$ cat src/rtl/instruction_queue_if.sv
// instruction_queue_if: in-order issue handshake between the fetch queue and the dispatcher.
interface instruction_queue_if #(
  parameter int IW   = 16,
  parameter int PC_W = 8
);
  logic            issue_ready;
  logic            inst_valid;
  logic [IW-1:0]   inst_out;
  logic [PC_W-1:0] inst_pc;
  modport master (output inst_valid, inst_out, inst_pc, input issue_ready);
  modport slave  (input inst_valid, inst_out, inst_pc, output issue_ready);
endinterface

$ cat src/rtl/instruction_queue.sv
// instruction_queue: program store plus DEPTH-entry fetch FIFO issuing PC-tagged words in order.
// Optional INSTQ_PERF_EN adds a saturating stall_cycles counter.
module instruction_queue #(
  parameter int IW         = 16,
  parameter int DEPTH      = 8,
  parameter int PC_W       = 8,
  parameter int PROG_WORDS = 10,
  parameter logic [IW*PROG_WORDS-1:0] PROG_IMAGE = {
    16'h3204, 16'h3306, 16'h1313, 16'h2504, 16'h3104,
    16'h1142, 16'h0132, 16'h2306, 16'h1531, 16'h0312},
  localparam int CW = $clog2(DEPTH+1),
  localparam int AW = $clog2(DEPTH)
) (
  input  logic            clock,
  input  logic            reset_n,
  instruction_queue_if.master iq,
  input  logic            flush,
  input  logic [PC_W-1:0] flush_pc,
  output logic [CW-1:0]   count,
  output logic            empty,
  output logic            full,
  output logic            halted
`ifdef INSTQ_PERF_EN
  ,
  output logic [15:0]     stall_cycles
`endif
);
  logic [IW-1:0]      prog [2**PC_W];
  logic [IW+PC_W-1:0] mem  [DEPTH];
  logic [AW-1:0]      head, tail;
  logic [PC_W-1:0]    fetch_pc;
  logic               fetch_done, push, pop;
  // Program image is a constant table; addresses past the program read as zero and are never fetched.
  for (genvar g = 0; g < 2**PC_W; g++) begin : g_prog
    if (g < PROG_WORDS) begin : g_w
      assign prog[g] = PROG_IMAGE[g*IW +: IW];
    end else begin : g_z
      assign prog[g] = '0;
    end
  end
  assign empty          = count == '0;
  assign full           = count == CW'(DEPTH);
  assign halted         = fetch_done && empty;
  assign iq.inst_valid  = !empty;
  assign {iq.inst_out, iq.inst_pc} = mem[head];
  assign pop  = iq.inst_valid && iq.issue_ready;
  assign push = !fetch_done && (!full || pop);
  always_ff @(posedge clock)
    if (push && !flush) mem[tail] <= {prog[fetch_pc], fetch_pc};
  always_ff @(posedge clock or negedge reset_n)
    if (!reset_n) begin
      head       <= '0;
      tail       <= '0;
      count      <= '0;
      fetch_pc   <= '0;
      fetch_done <= PROG_WORDS == 0;
    end else if (flush) begin
      head       <= '0;
      tail       <= '0;
      count      <= '0;
      fetch_pc   <= flush_pc;
      fetch_done <= 32'(flush_pc) >= PROG_WORDS;
    end else begin
      if (push) begin
        tail       <= tail + AW'(1);
        fetch_pc   <= fetch_pc + PC_W'(1);
        fetch_done <= fetch_pc == PC_W'(PROG_WORDS-1);
      end
      if (pop) head <= head + AW'(1);
      count <= (push && !pop) ? count + CW'(1) : (pop && !push) ? count - CW'(1) : count;
    end
`ifdef INSTQ_PERF_EN
  always_ff @(posedge clock or negedge reset_n)
    if (!reset_n) stall_cycles <= '0;
    else if (iq.issue_ready && !iq.inst_valid && !halted && !flush && stall_cycles != 16'hFFFF)
      stall_cycles <= stall_cycles + 16'd1;
`endif
endmodule

$ cat src/flat_wrapper.sv
// flat-port wrapper written by rule: the top's interface ports become plain ports
module instruction_queue_flat 
#(
  parameter int IW         = 16,
  parameter int DEPTH      = 8,
  parameter int PC_W       = 8,
  parameter int PROG_WORDS = 10,
  parameter logic [IW*PROG_WORDS-1:0] PROG_IMAGE = {
    16'h3204, 16'h3306, 16'h1313, 16'h2504, 16'h3104,
    16'h1142, 16'h0132, 16'h2306, 16'h1531, 16'h0312},
  localparam int CW = $clog2(DEPTH+1),
  localparam int AW = $clog2(DEPTH)
)
  (clock, reset_n, flush, flush_pc, count, empty, full, halted, iq_inst_valid, iq_inst_out, iq_inst_pc, iq_issue_ready);
  instruction_queue_if #(.IW(IW), .PC_W(PC_W)) iq_i ();
  input  logic clock;
  input  logic reset_n;
  input  logic flush;
  input  logic [PC_W-1:0] flush_pc;
  output logic [CW-1:0] count;
  output logic empty;
  output logic full;
  output logic halted;
  output wire logic [$bits(iq_i.inst_valid)-1:0] iq_inst_valid;
  output wire logic [$bits(iq_i.inst_out)-1:0] iq_inst_out;
  output wire logic [$bits(iq_i.inst_pc)-1:0] iq_inst_pc;
  input wire logic [$bits(iq_i.issue_ready)-1:0] iq_issue_ready;
  assign iq_inst_valid = iq_i.inst_valid;
  assign iq_inst_out = iq_i.inst_out;
  assign iq_inst_pc = iq_i.inst_pc;
  assign iq_i.issue_ready = iq_issue_ready;
  instruction_queue #(.IW(IW), .DEPTH(DEPTH), .PC_W(PC_W), .PROG_WORDS(PROG_WORDS), .PROG_IMAGE(PROG_IMAGE)) u_core (.clock(clock), .reset_n(reset_n), .iq(iq_i), .flush(flush), .flush_pc(flush_pc), .count(count), .empty(empty), .full(full), .halted(halted));
endmodule
$ cat config.mk
export PLATFORM = asap7
export DESIGN_NAME = instruction_queue_flat
export DESIGN_NICKNAME = d
export VERILOG_FILES = /design/src/rtl/instruction_queue_if.sv /design/src/rtl/instruction_queue.sv /design/src/flat_wrapper.sv
export SDC_FILE = /design/constraint.sdc
export NUM_CORES = 1
export LEC_CHECK = 0
export BUFFER_PORTS_ARGS = -buffer_cell BUFx4_ASAP7_75t_R
export CORE_UTILIZATION = 55
export CORNER = TC
export DETAILED_ROUTE_END_ITERATION = 10
export HOLD_SLACK_MARGIN = 8.0
export MAX_ROUTING_LAYER = M5
export PLACE_DENSITY_LB_ADDON = 0.12
export SETUP_SLACK_MARGIN = 10.0
export SYNTH_ARGS = -nofsm -noshare
export SYNTH_HDL_FRONTEND = slang
export SYNTH_SLANG_ARGS = --single-unit
export TNS_END_PERCENT = 30
$ cat constraint.sdc
# times in ps, capacitances in fF
create_clock -name clock -period 617 [get_ports clock]
set_input_delay 61.7 -clock clock [delete_from_list [all_inputs] [get_ports clock]]
set_output_delay 61.7 -clock clock [all_outputs]
set_load 3 [all_outputs]
==> flow_metrics.env <==
export IMPL_critPathMaxStageDelay_ps=86
export IMPL_cts_tree="done"
export IMPL_wl_m2_um=992
export IMPL_setup_violations=0
export IMPL_path_class="reg2out"
export IMPL_pwr_share_clk_pct=30.1
export IMPL_syn_to_final_growth_pct=6.87
export IMPL_period_share_pct=76.5
export IMPL_swShare_pct=31.0
export IMPL_clk_path_buf_depth=2
export IMPL_die_w_um=16.8
export IMPL_dpl_hpwl_um=1560
export IMPL_leakage_uw=0.129
export IMPL_peakVddDrop_mv=2.54
export IMPL_synthArstFlopShare_pct=11.7
export IMPL_fin_tns_setup_ps=0
export IMPL_layout_setup_ws_ps=145
export IMPL_gp_congestion=0.585
export IMPL_ys_types=30
export IMPL_clk_latency_ps=86
export IMPL_dp_slack_ps=186
export IMPL_p_sw_uw=321
export IMPL_synth_top_flop_cell="DFFHQNx1"
export IMPL_path_cells="BUFx3 > OA211x2 > OR3x1 > OA21x2 > BUFx4"
export IMPL_cts_buffers=17
export IMPL_r2r_slack_ps=181
export IMPL_end_kind="primary output"
export IMPL_design_die_area_um2=281
export IMPL_fin_nets=958
export IMPL_drv_cap=0
export IMPL_cts_sinks=163
export IMPL_drc_errors=0
export IMPL_synthCells=940
export IMPL_slew_viol_final=0
export IMPL_m3_length_um=1210
export IMPL_cpMaxStageDelayCell="BUFx3"
export IMPL_top_layer="M5"
export IMPL_wl_m4_um=161
export IMPL_final_antenna_net_count=0
export IMPL_cts_max_level=4
export IMPL_seq_area_frac_synth_pct=41.1
export IMPL_critPathMaxFanout=79
export IMPL_hold_viol=0
export IMPL_n_fill_cell=1109
export IMPL_vias_per_cell=7.58
export IMPL_wl_um=2400
export IMPL_yosysWarnings=1
export IMPL_root_buffer="BUFx4"
export IMPL_rows=54
export IMPL_start_util_pct=56.0
export IMPL_die_h_um=16.8
export IMPL_required_ps=555
export IMPL_powerDensity_nw_per_um2=8090
export IMPL_slew_headroom_pct=18.2
export IMPL_dr_pass1_iters=4
export IMPL_finalPower_uw=1040
export IMPL_most_common_layout_cells="146 x NAND2x1, 144 x DFFHQNx1, 119 x OA21x2, 77 x INVx1, 65 x AO21x1"
export IMPL_io_pins=44
export IMPL_hold_depth=3
export IMPL_fmax_mhz=2120
export IMPL_layout_commonest_cell="NAND2x1"
export IMPL_hp_class="in2reg"
export IMPL_ctsHoldBuffers=5
export IMPL_status="complete, no violations"
export IMPL_fin_worst_skew_ps=6.21
export IMPL_start_kind="register"
export IMPL_wl_per_cell_um=2.25
export IMPL_postLayoutCoreUtil_pct=59.8
export IMPL_comb_power_share_pct=35.4
export IMPL_internal_power_uw=715
export IMPL_placed_cells=1030
export IMPL_n_antenna_cell=0
export IMPL_instances_no_fill=1067
export IMPL_cts_setup_buffers=0
export IMPL_grt_pass1_wl_um=3760
export IMPL_grt_max_degree=90
export IMPL_power_share_sequential_pct=34.5
export IMPL_ys_ff_latch=163
export IMPL_rsz0062_at_grt="false"
export IMPL_grt_pass1_vias=7258
export IMPL_num_vias=8085
export IMPL_drive_above_1_share_pct=36.4
export IMPL_worst_slew_pin_slew_ps=262
export IMPL_post_cts_resized=0
export IMPL_period_needed_ps=472
export IMPL_core_um2=214
export IMPL_port_buffers=38
export IMPL_clkTransAtPathRegs_ps=17
export IMPL_avgSynthCellArea_um2=0.127
export IMPL_drt_iter0_drc=135
export IMPL_ff2ff_path_depth=5
export IMPL_cp_arrival_ps=410
export IMPL_grt_total_usage_pct=13.7
export IMPL_gr_total_overflow=0
export IMPL_synth_area_um2=120
==> power groups by stage <==
stage / logic [uW] / registers [uW] / clock network (uW)
finish: 367 / 358 / 311
global placement: 366 / 367 / 0
global route: 382 / 359 / 321
floorplan: 303 / 354 / 0
CTS: 369 / 358 / 312
detailed placement: 368 / 368 / 0
==> path summary, 6_finish.rpt <==
kind	to	start
hold / removal	u_core.fetch_pc[0]	flush_pc[0]
max in group asynchronous	u_core.tail[1]	reset_n
hold reg to reg	u_core.mem[6][7]	u_core.mem[6][7]
setup reg to reg	u_core.mem[6][17]	u_core.count[0]
min in group asynchronous	u_core.count[3]	reset_n
setup / recovery	iq_inst_out[12]	u_core.head[1]
==> per-stage QoR <==
| stage | hold WS (ps) | instance area, um^2 |
|---|---|---|
| after global placement | 53.0 | 122 |
| after CTS | 17.9 | 128 |
| after floorplan | 40.5 | 121 |
| after global routing | 15.8 | 128 |
| after detailed placement | 51.8 | 122 |
| final | 19.9 | 128 |
==> final cells by class <==
type | count | area, um^2 | area share, %
Timing Repair Buffer | 51 | 5.00 | 3.90
Clock buffer | 22 | 5.00 | 3.90
Sequential cell | 163 | 49.2 | 38.4
Tap cell | 108 | 3.15 | 2.46
Clock inverter | 10 | 1.18 | 0.922
Tie cell | 24 | 1.05 | 0.820
Inverter | 77 | 3.37 | 2.63
Multi-Input combinational cell | 612 | 60.1 | 46.9
==> state kept, by name, indices dropped and copies added, names as in the netlist <==
signal / cells
u_core.mem: 144
u_core.tail: 3
u_core.fetch_pc: 8
u_core.fetch_done: 1
u_core.count: 4
u_core.head: 3
==> cells in the mapped netlist, drive strengths merged (9+ instances only) <==
| library cell | count | share of area (%) |
|---|---|---|
| OA21 | 119 | 10 |
| OR5 | 9 | 0.88 |
| AND3 | 12 | 0.88 |
| NAND2 | 146 | 11 |
| AOI21 | 25 | 2.4 |
| AND4 | 10 | 0.85 |
| NOR2 | 21 | 1.5 |
| DFFASRHQN | 19 | 6.0 |
| OR2 | 22 | 1.6 |
| AO21 | 65 | 4.7 |
| OR3 | 26 | 1.9 |
| OA211 | 59 | 5.7 |
| INV | 77 | 2.8 |
| AND2 | 53 | 3.9 |
| OAI21 | 22 | 2.1 |
| DFFHQN | 144 | 35 |
| BUF | 86 | 5.9 |
==> kinds of logic (layout without fill, tap and decap cells) <==
group	Yosys count	after routing	synth area share, %
AND/OR/NAND/NOR	308	308	23.1
AO/OA/AOI/OAI	293	293	25.6
flip-flops	163	163	41.1
buffers and inverters	163	160	8.70
XOR/XNOR	10	10	1.34
other	2	24	0.0730
adder cells (fa/ha/maj)	1	1	0.110
==> worst max-delay path: cells and delay by family (launching register included) <==
kind                   cells  cell delay, ps
buffers and inverters      2             116
AO/OA/AOI/OAI              2             104
AND/OR/NAND/NOR            1              33
flip-flops                 1              61
==> metal layers <==
| layer | vias to the layer above | global-route usage, % |
|---|---|---|
| M7 | - | - |
| M6 | 0 | - |
| M5 | 0 | 2.05 |
| M4 | 46 | 2.36 |
| M3 | 394 | 21.6 |
| M2 | 4532 | 24.9 |
| M1 | 3113 | - |
(Power assumes the default switching activity.)
